`config.mk`:
```
export PLATFORM = ihp-sg13g2
export DESIGN_NAME = phase_diff_tracker
export DESIGN_NICKNAME = d
export VERILOG_FILES = /design/src/rtl/phase_diff_tracker.sv
export SDC_FILE = /design/constraint.sdc
export NUM_CORES = 1
export LEC_CHECK = 0
export BUFFER_PORTS_ARGS = -buffer_cell sg13g2_buf_2
export CAP_MARGIN = 15
export CELL_PAD_IN_SITES_DETAIL_PLACEMENT = 1
export CELL_PAD_IN_SITES_GLOBAL_PLACEMENT = 1
export CORE_ASPECT_RATIO = 0.75
export CORE_MARGIN = 35
export CORE_UTILIZATION = 43
export CTS_BUF_LIST = sg13g2_buf_8
export DETAILED_ROUTE_END_ITERATION = 12
export PLACE_DENSITY_LB_ADDON = 0.2
export SKIP_CTS_REPAIR_TIMING = 1
export SYNTH_ARGS = -nofsm -noshare
export SYNTH_HDL_FRONTEND = slang
export SYNTH_SLANG_ARGS = --single-unit
```
`constraint.sdc`:
```
create_clock -name clk -period 2.95 [get_ports clk]
set_clock_uncertainty 0.2 [all_clocks]
set_input_delay 0.295 -clock clk [delete_from_list [all_inputs] [get_ports clk]]
set_output_delay 0.295 -clock clk [all_outputs]
set_load 0.1 [all_outputs]
```
`src/rtl/phase_diff_tracker.sv`:
```
// Pairs voltage/current FFT peak phases, emits the wrapped signed difference and a 2^AVG_LOG2 block average.
// Optional build macro PHASE_CAL_OFFSET_EN adds a cal_offset input that is subtracted from every difference.
module phase_diff_tracker #(
    parameter int PHASE_W  = 17,
    parameter int AVG_LOG2 = 3,
    parameter int TIMEOUT  = 1023
) (
    input  logic                clk,
    input  logic                rst,
    input  logic                clr,
    input  logic                done_v,
    input  logic [PHASE_W-1:0]  theta_v,
    input  logic                done_i,
    input  logic [PHASE_W-1:0]  theta_i,
`ifdef PHASE_CAL_OFFSET_EN
    input  logic [PHASE_W-1:0]  cal_offset,
`endif
    output logic [PHASE_W-1:0]  phase_diff,
    output logic                diff_valid,
    output logic [PHASE_W-1:0]  phase_avg,
    output logic                avg_valid,
    output logic                timeout_err,
    output logic [AVG_LOG2:0]   sample_cnt
);

    // state  | meaning
    // IDLE   | no sample held
    // WAIT_I | theta_v held, waiting for done_i
    // WAIT_V | theta_i held, waiting for done_v
    // PAIR   | both held; difference is registered on the edge leaving this state

    localparam int AW = PHASE_W + AVG_LOG2;
    localparam int CW = AVG_LOG2 + 1;
    localparam int TW = (TIMEOUT < 2) ? 1 : $clog2(TIMEOUT + 1);
    localparam logic [CW-1:0] BLOCK_LEN  = CW'(2 ** AVG_LOG2);
    localparam logic [TW-1:0] TIMER_LOAD = TW'(TIMEOUT - 1);

    typedef enum logic [1:0] {IDLE, WAIT_I, WAIT_V, PAIR} state_t;

    state_t                 state;
    logic [PHASE_W-1:0]     hold_v;
    logic [PHASE_W-1:0]     hold_i;
    logic [TW-1:0]          timer;
    logic signed [AW-1:0]   acc;

    logic [PHASE_W-1:0]     d;
    logic signed [AW-1:0]   d_ext;
    logic                   avg_due;
    logic signed [AW-1:0]   acc_base;
    logic [CW-1:0]          cnt_base;

    always_comb begin
`ifdef PHASE_CAL_OFFSET_EN
        d = hold_v - hold_i - cal_offset;
`else
        d = hold_v - hold_i;
`endif
        d_ext    = AW'($signed(d));
        avg_due  = (sample_cnt == BLOCK_LEN);
        // a finished block restarts from zero so a pair landing on the same edge is kept
        acc_base = avg_due ? '0 : acc;
        cnt_base = avg_due ? '0 : sample_cnt;
    end

    always_ff @(posedge clk or negedge rst) begin
        if (!rst) begin
            state       <= IDLE;
            hold_v      <= '0;
            hold_i      <= '0;
            timer       <= '0;
            acc         <= '0;
            sample_cnt  <= '0;
            phase_diff  <= '0;
            diff_valid  <= 1'b0;
            phase_avg   <= '0;
            avg_valid   <= 1'b0;
            timeout_err <= 1'b0;
        end else begin
            diff_valid  <= 1'b0;
            avg_valid   <= 1'b0;
            timeout_err <= 1'b0;
            if (clr) begin
                state      <= IDLE;
                hold_v     <= '0;
                hold_i     <= '0;
                timer      <= '0;
                acc        <= '0;
                sample_cnt <= '0;
            end else begin
                if (avg_due) begin
                    phase_avg <= PHASE_W'(acc >>> AVG_LOG2);
                    avg_valid <= 1'b1;
                end
                if (state == PAIR) begin
                    phase_diff <= d;
                    diff_valid <= 1'b1;
                    acc        <= acc_base + d_ext;
                    sample_cnt <= cnt_base + CW'(1);
                end else begin
                    acc        <= acc_base;
                    sample_cnt <= cnt_base;
                end

                case (state)
                    IDLE, PAIR: begin
                        if (done_v && done_i) begin
                            hold_v <= theta_v;
                            hold_i <= theta_i;
                            state  <= PAIR;
                        end else if (done_v) begin
                            hold_v <= theta_v;
                            timer  <= TIMER_LOAD;
                            state  <= WAIT_I;
                        end else if (done_i) begin
                            hold_i <= theta_i;
                            timer  <= TIMER_LOAD;
                            state  <= WAIT_V;
                        end else begin
                            state  <= IDLE;
                        end
                    end
                    WAIT_I: begin
                        if (done_i) begin
                            hold_i <= theta_i;
                            if (done_v) hold_v <= theta_v;
                            state  <= PAIR;
                        end else if (done_v) begin
                            hold_v <= theta_v;
                            timer  <= TIMER_LOAD;
                        end else if (timer == '0) begin
                            timeout_err <= 1'b1;
                            hold_v      <= '0;
                            state       <= IDLE;
                        end else begin
                            timer <= timer - TW'(1);
                        end
                    end
                    WAIT_V: begin
                        if (done_v) begin
                            hold_v <= theta_v;
                            if (done_i) hold_i <= theta_i;
                            state  <= PAIR;
                        end else if (done_i) begin
                            hold_i <= theta_i;
                            timer  <= TIMER_LOAD;
                        end else if (timer == '0) begin
                            timeout_err <= 1'b1;
                            hold_i      <= '0;
                            state       <= IDLE;
                        end else begin
                            timer <= timer - TW'(1);
                        end
                    end
                    default: state <= IDLE;
                endcase
            end
        end
    end

endmodule

```
==> results of run 1 <==
## routing by layer
| metal | up-vias | GRT usage [%] | part of all wire (%) |
|---|---|---|---|
| Metal5 | - | 0 | 0 |
| Metal4 | 0 | 0.007246 | 4.3 |
| Metal3 | 259 | 11.49 | 42 |
| Metal2 | 3542 | 18.13 | 53 |
| Metal1 | 3681 | - | - |
## state kept, by name (all words and copies together), names as in the netlist
signal / cells
hold_i: 17
diff_valid: 1
state: 2
avg_valid: 1
hold_v: 17
phase_avg: 17
phase_diff: 17
acc: 20
sample_cnt: 4
timer: 10
timeout_err: 1
## worst max-delay path by stage
stage / end / depth (start not counted) / slack [ns] / startpoint
global placement: acc[17] / 21 / -0.29 / hold_i[1]
finish: acc[18] / 21 / -0.55 / hold_v[1]
CTS: acc[17] / 20 / -0.58 / hold_i[1]
floorplan: acc[17] / 23 / -0.15 / hold_i[0]
global route: acc[18] / 20 / -0.88 / hold_v[1]
detailed placement: acc[17] / 20 / -0.55 / hold_i[1]
## per-stage QoR
stage               total power, mW  TNS, ns  hold slack (ns)  util (%)  setup slack (ns)
CTS                           4.219   -3.259         0.005857     51.93           -0.5767
finish                        4.292   -3.349          0.02740     54.01           -0.5467
global route                  4.471   -6.635         0.002344     54.01           -0.8814
floorplan                     3.020  -0.4953          0.07279         -           -0.1542
detailed placement            3.393   -3.048          0.07757     50.22           -0.5533
global placement              3.343   -1.620          0.07199     50.22           -0.2935
## where the power goes
group	total, mW	internal [mW]	switching, mW
Clock	0.823	0.436	0.386
Combinational	1.24	0.423	0.813
Sequential	2.23	2.16	0.0736
Total	4.29	3.02	1.27
## cells by family after synthesis
kind of cell    count (synthesis)
simple gates                  350
compound gates                209
buf+inv                       150
flops                         107
xor+xnor                       38
mux                            30
## cells in the mapped netlist (all sizes together)
cell    number
dfrbpq     107
nor2        82
o21ai       82
inv         76
buf         74
nand2       69
a22oi       53
a21oi       41
nand3       33
nor3        31
mux2        30
and2        28
xnor2       24
nor2b       23
nor4        22
a21o        18
nand2b      18
a221oi      15
xor2        14
nand4       11
or3         10
and3         9
or2          7
nand3b       5
and4         2
## layout make-up
class | instances | area, um^2
flip-flops and latches | 107 | 5255
repair buffers | 331 | 2662
clock buffers | 17 | 401.0
fillers | 2055 | 13030
inverters | 76 | 413.7
clock inverters | 15 | 81.65
multi-input cells | 627 | 6494
==> reports/metrics.cfg, run 1 <==
[outcome]
status = finished with violations
violations = max-fanout violations, negative setup slack

[cts]
cts_made_buffers = 17
h-tree-depth = 4
clk_pin_slew_ns = 0.04
cts_tree = done
worstSkewPairLatency_ns = 0.24
cts_sinks = 107
cts_buffer_depth = 2
root_buffer = buf_8

[yosys]
synth_cells = 884
syn_area_um2 = 12570
synth.top_cell.area_share_pct = 41.70
synthSimpleGateAreaFrac_pct = 24.68
ys_types = 32
syn_nets = 923
syn_area_per_cell_um2 = 14.22
synth_top_cell_by_area = dfrbpq_1
synth-xor-area-share_pct = 4.388
synth_comb_area_leader = simple AND/OR/NAND/NOR gates
synth_compound_area_share_pct = 17.05
synthTopCellsByArea = dfrbpq_1 (42%), o21ai_1 (5.9%), nor2_1 (4.7%)
ys_warn_count = 1
synthMuxAreaShare_pct = 4.330
ys_seq_elements = 107
synth_seq_area_share_pct = 41.70

[min_path]
holdPathStages = 2
hp-class = input port to flip-flop
min_from = clr
hold-path-endpoint = acc[1]

[worst_setup_path]
crit_buf_inv = 3
rr_worst_depth = 21
cpMostUsedCell = a221oi_1
max_stage_delay_ns = 0.23
r2r-end = acc[18]
required_ns = 2.86
critical_path_class = flip-flop to flip-flop
cp-start-kind = flip-flop
r2r_start = hold_v[1]
r2r_slack_ns = -0.55
path_max_fanout = 4
arrival_ns = 3.41
worstSetupEndpointType = flip-flop
cp_top_family = compound AO/OA/AOI/OAI gates
path_cells = xnor2_1 > buf_2 > a21oi_2 > o21ai_1 > a221oi_1 > nor4_1 > a221oi_1 > or3_1 > a21oi_2 > a221oi_1 > a221oi_1 > o21ai_1 > a221oi_1 > buf_2 > o21ai_1 > or3_1 > o21ai_1 > buf_1 > a21o_1 > nand4_1 > a21oi_1
slowest_stage = nor4_1

[place]
dp_hpwl_um = 26660
gp_congestion = 0.4979
post-place-cells = 1090
place_area_um2 = 14230
portBuffers = 79

[finish]
insertedDiodeCount = 0
mostFrequentLayoutCell = buf_1
num-nets-final = 1199
final_cell_mix = buf_1 (223), buf_2 (103), dfrbpq_1 (100)
drive_gt1_share_pct = 14.15
fin_area_um2 = 15310
area_delta_synth_final_pct = 21.75
layout.cells.non_filler = 1173

[die]
boundaryPins = 80
die_area_um2 = 58320
start_util_pct = 44.37
row_count = 38
core-area_um2 = 28340
die_h_um = 218.1
die_w_um = 267.4
taps = 0

[route]
wl_metal4_um = 1486
drt-pass1-iter-count = 5
post_drt_wl_per_cell_um = 29.15
vias_per_cell = 6.379
drc_errors = 0
drtIter0Drc = 427
ant_nets = 0
vias = 7482
wl_metal2_um = 18180
wirelength_um = 34200
metal3_length_um = 14530

[pwr]
leakagePower_nw = 760.9
vdd_ir_drop_max_v = 0.003832
powerDensity_nw_per_um2 = 280.4

[global_routing]
grt-ovfl-total = 0
grt_antenna_before_repair = 0
track_usage_pct = 7.235
grt_start_max_net_pins = 17
grt_pass1_wl_um = 50620
grt_pass1_vias = 7372

[timing]
fmax_mhz = 286.0
maxSlewViolCount = 0
tightest_slew_ns = 0.8122
fin_crit_sh_pct = 118.5
finalSetupViolCount = 11
rsz0062_at_grt = true
max-slew-margin-rel_pct = 67.61
drv_fanout = 1
hold_violations = 0
setup_ws_ns = -0.5467
period_needed_ns = 3.497

[job]
drv_cap = 0

No activity file was read; power rests on OpenSTA's default activity.
==> inputs of run 2 (changes only) <==
CORE_UTILIZATION = 40   (was 43)
RECOVER_POWER = 25   (was default)
==> run 2 against run 1 <==
- critical path depth rose by 3
- power rose by 1.9%
- core utilization fell by 2.6 points
- the run still ends with max-fanout violations, negative setup slack unresolved
- register-to-register slack got worse by 0.24 ns
- highest routed layer unchanged
- sequential share of layout area fell by 0.44 points
- largest cell class unchanged
==> reports/metrics.cfg, run 2 (synthesis results as in run 1) <==
[global_routing]
grt_start_max_net_pins = 17  ; unchanged
grt-ovfl-total = 0  ; unchanged
grt_antenna_before_repair = 0  ; unchanged
grt_pass1_vias = 7286  ; -1.2%
grt_pass1_wl_um = 49410  ; -2.4%
track_usage_pct = 6.676  ; -0.56 points

[route]
ant_nets = 0  ; unchanged
wl_metal4_um = 1107  ; -26%
vias = 7415  ; -0.90%
metal3_length_um = 14230  ; -2.0%
vias_per_cell = 6.263  ; -1.8%
drc_errors = 0  ; unchanged
wirelength_um = 34190  ; about the same
wl_metal2_um = 18850  ; +3.7%
drtIter0Drc = 430  ; +0.70%
drt-pass1-iter-count = 5  ; unchanged
post_drt_wl_per_cell_um = 28.88  ; -0.95%

[pwr]
switching_power_mw = 1.303  ; +2.4%
comb_power_share_pct = 30.2  ; +1.4 points
vdd_ir_drop_max_v = 0.003424  ; -11%
pwr-share-clk_pct = 18.8  ; -0.4 points
power_mw = 4.373  ; +1.9%
internal_power_mw = 3.070  ; +1.7%
powerDensity_nw_per_um2 = 282.2  ; +0.62%
switching_share_pct = 29.79  ; +0.14 points
leakagePower_nw = 859.6  ; +13%
p_seq_share_pct = 51.0  ; -1.0 points

[finish]
area_delta_synth_final_pct = 23.28
nFillCells = 2213  ; +7.7%
largest_register_ffs = 20  ; unchanged
final_cell_mix = buf_1 (227), buf_2 (106), dfrbpq_1 (101)
num-nets-final = 1210  ; +0.92%
mostFrequentLayoutCell = buf_1
seqCellArea_um2 = 5253  ; about the same
multi_input_area_um2 = 6534  ; +0.61%
insertedDiodeCount = 0  ; unchanged
regMostFlops = acc
drive_gt1_share_pct = 14.86  ; +0.71 points

[outcome]
violations = max-fanout violations, negative setup slack
status = finished with violations

[min_path]
hp-class = input port to flip-flop
holdPathStages = 3  ; +1

[worst_setup_path]
slowest_stage = a221oi_1
worstSetupEndpointType = flip-flop
critical_path_class = flip-flop to flip-flop
cp-start-kind = flip-flop
path_cells = nand2b_1 > a221oi_1 > buf_2 > o21ai_1 > mux2_1 > nand4_1 > a221oi_1 > or3_1 > buf_1 > a221oi_1 > buf_2 > nor4_2 > buf_2 > buf_1 > inv_1 > nand4_1 > nand4_1 > nand3_1 > nand3_1 > a21oi_2 > nor2_2 > buf_1 > o21ai_1 > nand4_1
max_stage_delay_ns = 0.25  ; +0.02 ns
required_ns = 2.83  ; -0.03 ns
arrival_ns = 3.61  ; +0.20 ns
cpMostUsedCell = nand4_1
rr_worst_depth = 24  ; +14%
path_max_fanout = 7  ; +3

[die]
core-area_um2 = 30140  ; +6.4%
boundaryPins = 80  ; unchanged
die_area_um2 = 61410  ; +5.3%
row_count = 39  ; +2.6%
taps = 0  ; unchanged
die_w_um = 274.7  ; +2.7%
die_h_um = 223.5  ; +2.5%
start_util_pct = 41.71  ; -2.7 points

[place]
gp_congestion = 0.4953  ; -0.52%
portBuffers = 79  ; unchanged
dp_hpwl_um = 26110  ; -2.1%
place_worst_setup_slack_ns = -0.5445  ; +0.008845 ns

[cts]
cts_sinks = 107  ; unchanged
clk_pin_slew_ns = 0.04  ; about the same
root_buffer = buf_8
h-tree-depth = 4  ; unchanged
worstSkewPairLatency_ns = 0.24  ; about the same
cts_made_buffers = 17  ; unchanged
cts_buffer_depth = 2  ; unchanged
cts_tree = done

[timing]
drv_fanout = 1  ; unchanged
setup_ws_ns = -0.7835  ; -0.2368 ns
whs_ns = 0.04637  ; +0.01897 ns
fin_crit_sh_pct = 126.6  ; +8.0 points
maxSlewViolCount = 0  ; unchanged
tightest_slew_ns = 1.045  ; +0.2324 ns
rsz0062_at_grt = true
max-slew-margin-rel_pct = 58.34  ; -9.3 points
fmax_mhz = 267.8  ; -6.3%
period_needed_ns = 3.734  ; +0.2368 ns
hold_violations = 0  ; unchanged
finalSetupViolCount = 11  ; unchanged

[job]
drv_cap = 0  ; unchanged

[run 2: layout make-up]
class / count / area share (%)
inverters: 76 / 2.751
flip-flops and latches: 107 / 33.89
clock inverters: 15 / 0.5268
repair buffers: 342 / 18.09
clock buffers: 17 / 2.587
multi-input cells: 627 / 42.16
[run 2: power groups by stage]
stage	logic (mW)	registers (mW)	clock network [mW]
floorplan	0.509	2.51	0
global placement	1.11	2.25	0
detailed placement	1.15	2.25	0
CTS	1.15	2.23	0.839
global route	1.42	2.24	0.891
finish	1.32	2.23	0.822
[run 2: critical path: cells and delay by family (launching register included)]
family	cells	cell delay [ns]
AND/OR/NAND/NOR	10	1.35
buffers and inverters	7	0.81
multiplexers	1	0.19
flip-flops	1	0.20
AO/OA/AOI/OAI	6	0.82
[run 2: path summary, 6_finish.rpt]
| kind | endpoint | startpoint | slack [ns] |
|---|---|---|---|
| hold reg to reg | phase_diff[12] | phase_diff[12] | 0.08 |
| hold / removal | hold_i[14] | theta_i[14] | 0.05 |
| min in group asynchronous | acc[2] | rst | 0.24 |
| setup reg to reg | acc[16] | hold_i[1] | -0.78 |
| setup / recovery | acc[16] | hold_i[1] | -0.78 |
| max in group asynchronous | hold_i[8] | rst | 1.65 |
[run 2: through the flow]
stage | cells | area [um^2] | util [%] | TNS [ns]
after floorplan | 884 | 12580 | - | -0.4953
after global placement | 1086 | 14220 | 47.18 | -2.057
after detailed placement | 1086 | 14220 | 47.18 | -3.212
after CTS | 1118 | 14700 | 48.78 | -3.341
after global routing | 1184 | 15500 | 51.41 | -8.741
final | 1184 | 15500 | 51.41 | -5.889
[run 2: metal layers]
metal   track usage (%)  vias to the layer above  part of all wire, %
Metal3            10.69                      179                   42
Metal2            16.54                     3524                   55
Metal4          0.04775                        0                  3.2
Metal1                -                     3712                    -
Metal5                0                        -                    0
==> inputs of run 3 (changes only) <==
CORE_ASPECT_RATIO = 1.4   (was 0.75)
PLACE_DENSITY_LB_ADDON = 0.1   (was 0.2)
==> run 3 against run 2 <==
- the flow still finishes with violations (max-fanout violations, negative setup slack)
- die area increased by 0.15%
- cell area decreased by 2.9%
- cell count decreased by 3.7%
- clock-buffer cell count unchanged
- power decreased by 3.3%
- critical path depth decreased by 1
- critical endpoint is now acc[19]
- highest routed layer is now Metal5
==> reports/metrics.cfg, run 3 (synthesis results as in run 1) <==
[finish]
regMostFlops = acc
mostFrequentLayoutCell = buf_1
final_core_util_pct = 49.23  ; -2.2 points
num-nets-final = 1176  ; -2.8%
layout.cells.non_filler = 1140  ; -3.7%
final_cell_mix = buf_1 (202), dfrbpq_1 (101), buf_2 (100)
largest_register_ffs = 20  ; unchanged
insertedDiodeCount = 0  ; unchanged
area_delta_synth_final_pct = 19.70
drive_gt1_share_pct = 13.60  ; -1.3 points

[pwr]
power_mw = 4.228  ; -3.3%
leakagePower_nw = 927.5  ; +7.9%
switching_power_mw = 1.239  ; -4.9%
internal_power_mw = 2.988  ; -2.7%
powerDensity_nw_per_um2 = 281.0  ; -0.43%
pwr-share-clk_pct = 18.9  ; about the same
comb_power_share_pct = 28.4  ; -1.8 points
switching_share_pct = 29.30  ; -0.49 points
vdd_ir_drop_max_v = 0.002267  ; -34%
p_seq_share_pct = 52.8  ; +1.8 points

[cts]
worstSkewPairLatency_ns = 0.24  ; about the same
root_buffer = buf_8
h-tree-depth = 4  ; unchanged
clk_pin_slew_ns = 0.04  ; about the same
cts_tree = done
cts_made_buffers = 17  ; unchanged
cts_buffer_depth = 2  ; unchanged
cts_sinks = 107  ; unchanged

[route]
drc_errors = 0  ; unchanged
ant_nets = 0  ; unchanged
drt-pass1-iter-count = 4  ; -1
vias_per_cell = 6.261  ; about the same
drtIter0Drc = 402  ; -6.5%
wirelength_um = 32680  ; -4.4%
vias = 7137  ; -3.7%
post_drt_wl_per_cell_um = 28.66  ; -0.75%

[worst_setup_path]
worstSetupEndpointType = flip-flop
critical_path_class = flip-flop to flip-flop
cp-start-kind = flip-flop
required_ns = 2.87  ; +0.04 ns
path_max_fanout = 8  ; +1
arrival_ns = 3.22  ; -0.39 ns

[place]
gp_congestion = 0.4894  ; -1.2%
portBuffers = 79  ; unchanged
dp_hpwl_um = 26580  ; +1.8%
post-place-cells = 1096  ; +0.92%
place_worst_setup_slack_ns = -0.3889  ; +0.1556 ns

[timing]
period_needed_ns = 3.306  ; -0.4270 ns
finalSetupViolCount = 7  ; -4
maxSlewViolCount = 0  ; unchanged
drv_fanout = 1  ; unchanged
fin_crit_sh_pct = 112.1  ; -14 points
rsz0062_at_grt = true
fmax_mhz = 302.4  ; +13%
hold_violations = 0  ; unchanged
setup_ws_ns = -0.3565  ; +0.4270 ns
max-slew-margin-rel_pct = 68.51  ; +10 points
tightest_slew_ns = 0.7896  ; -0.2551 ns

[min_path]
hp-class = input port to flip-flop

[die]
die_w_um = 219.8  ; -20%
boundaryPins = 80  ; unchanged
taps = 0  ; unchanged
row_count = 54  ; +38%
die_area_um2 = 61500  ; +0.15%
die_h_um = 279.8  ; +25%
core-area_um2 = 30570  ; +1.4%
start_util_pct = 41.13  ; -0.58 points

[global_routing]
grt-ovfl-total = 0  ; unchanged
grt_start_max_net_pins = 17  ; unchanged
grt_antenna_before_repair = 0  ; unchanged
grt_pass1_vias = 7109  ; -2.4%
track_usage_pct = 6.950  ; +0.27 points
grt_pass1_wl_um = 49690  ; +0.58%

[job]
drv_cap = 0  ; unchanged

[outcome]
status = finished with violations
violations = max-fanout violations, negative setup slack

==> run 3: changes by cell type in the layout (fill, tap and decap cells not counted), moves of 2 or more <==
cell | before | now
nor2_2 | 4 | 0
buf_8 | 24 | 20
nor3_1 | 21 | 26
buf_1 | 227 | 202
nor3_2 | 10 | 5
buf_2 | 106 | 100
a21oi_1 | 33 | 35
nor2_1 | 78 | 82
inv_1 | 90 | 79
a21oi_2 | 8 | 6
==> run 3: through the flow <==
| stage | instance area (um^2) | setup TNS [ns] | hold slack, ns |
|---|---|---|---|
| 3_3_place_gp | 14290 | -1.128 | 0.07125 |
| 5_1_grt | 15050 | -4.232 | 0.01692 |
| 4_1_cts | 14710 | -2.318 | 0.02133 |
| 2_1_floorplan | 12580 | -0.4953 | 0.07279 |
| 3_5_place_dp | 14290 | -2.202 | 0.07609 |
| 6_report | 15050 | -1.933 | 0.04569 |
==> run 3: final cells by class <==
cell class,count,area [um^2]
Clock buffer,17,401.0
Timing Repair Buffer,308,2488
Clock inverter,5,27.22
Multi-Input combinational cell,627,6459
Sequential cell,107,5253
Inverter,76,420.9
Fill cell,2227,15520
==> run 3: metal layers <==
layer | routed length (um) | vias to the layer above | global-route usage (%) | part of all wire [%]
Metal1 | - | 3636 | - | -
Metal2 | 19540 | 3336 | 19.56 | 60
Metal3 | 12050 | 163 | 9.219 | 37
Metal4 | 1075 | 2 | 0.1553 | 3.3
Metal5 | 8 | - | 0 | 0.024
==> run 3: critical path, cell delays in order (launching register included) <==
cell      delay [ns]
dfrbpq_2        0.20
nand2b_1        0.10
a221oi_1        0.22
buf_2           0.18
nor4_2          0.06
nor4_1          0.16
buf_2           0.13
or3_1           0.11
nand3_1         0.08
buf_4           0.10
nand2_1         0.04
a21o_1          0.11
nand3_1         0.08
a221oi_1        0.20
nor2b_1         0.09
a221oi_1        0.16
buf_2           0.13
o21ai_1         0.08
or3_1           0.18
o21ai_1         0.16
buf_1           0.12
a21oi_2         0.07
a221oi_1        0.14
a21oi_1         0.08
==> run 3: path summary, 6_finish.rpt <==
kind                           startpoint             end  slack (ns)  cells after the start
setup / recovery                hold_i[1]         acc[19]       -0.36                     23
hold / removal                 theta_v[2]       hold_v[2]        0.05                      3
setup reg to reg                hold_i[1]         acc[19]       -0.36                     23
hold reg to reg            phase_diff[13]  phase_diff[13]        0.08                      2
max in group asynchronous             rst      hold_i[15]        1.78                      3
min in group asynchronous             rst     timeout_err        0.16                      1
==> run 3: power groups by stage <==
stage               combinational [mW]  sequential [mW]  clock (mW)
floorplan                        0.509             2.51           0
global placement                  1.12             2.25           0
global route                      1.30             2.24       0.870
detailed placement                1.16             2.25           0
CTS                               1.16             2.23       0.824
finish                            1.20             2.23       0.797
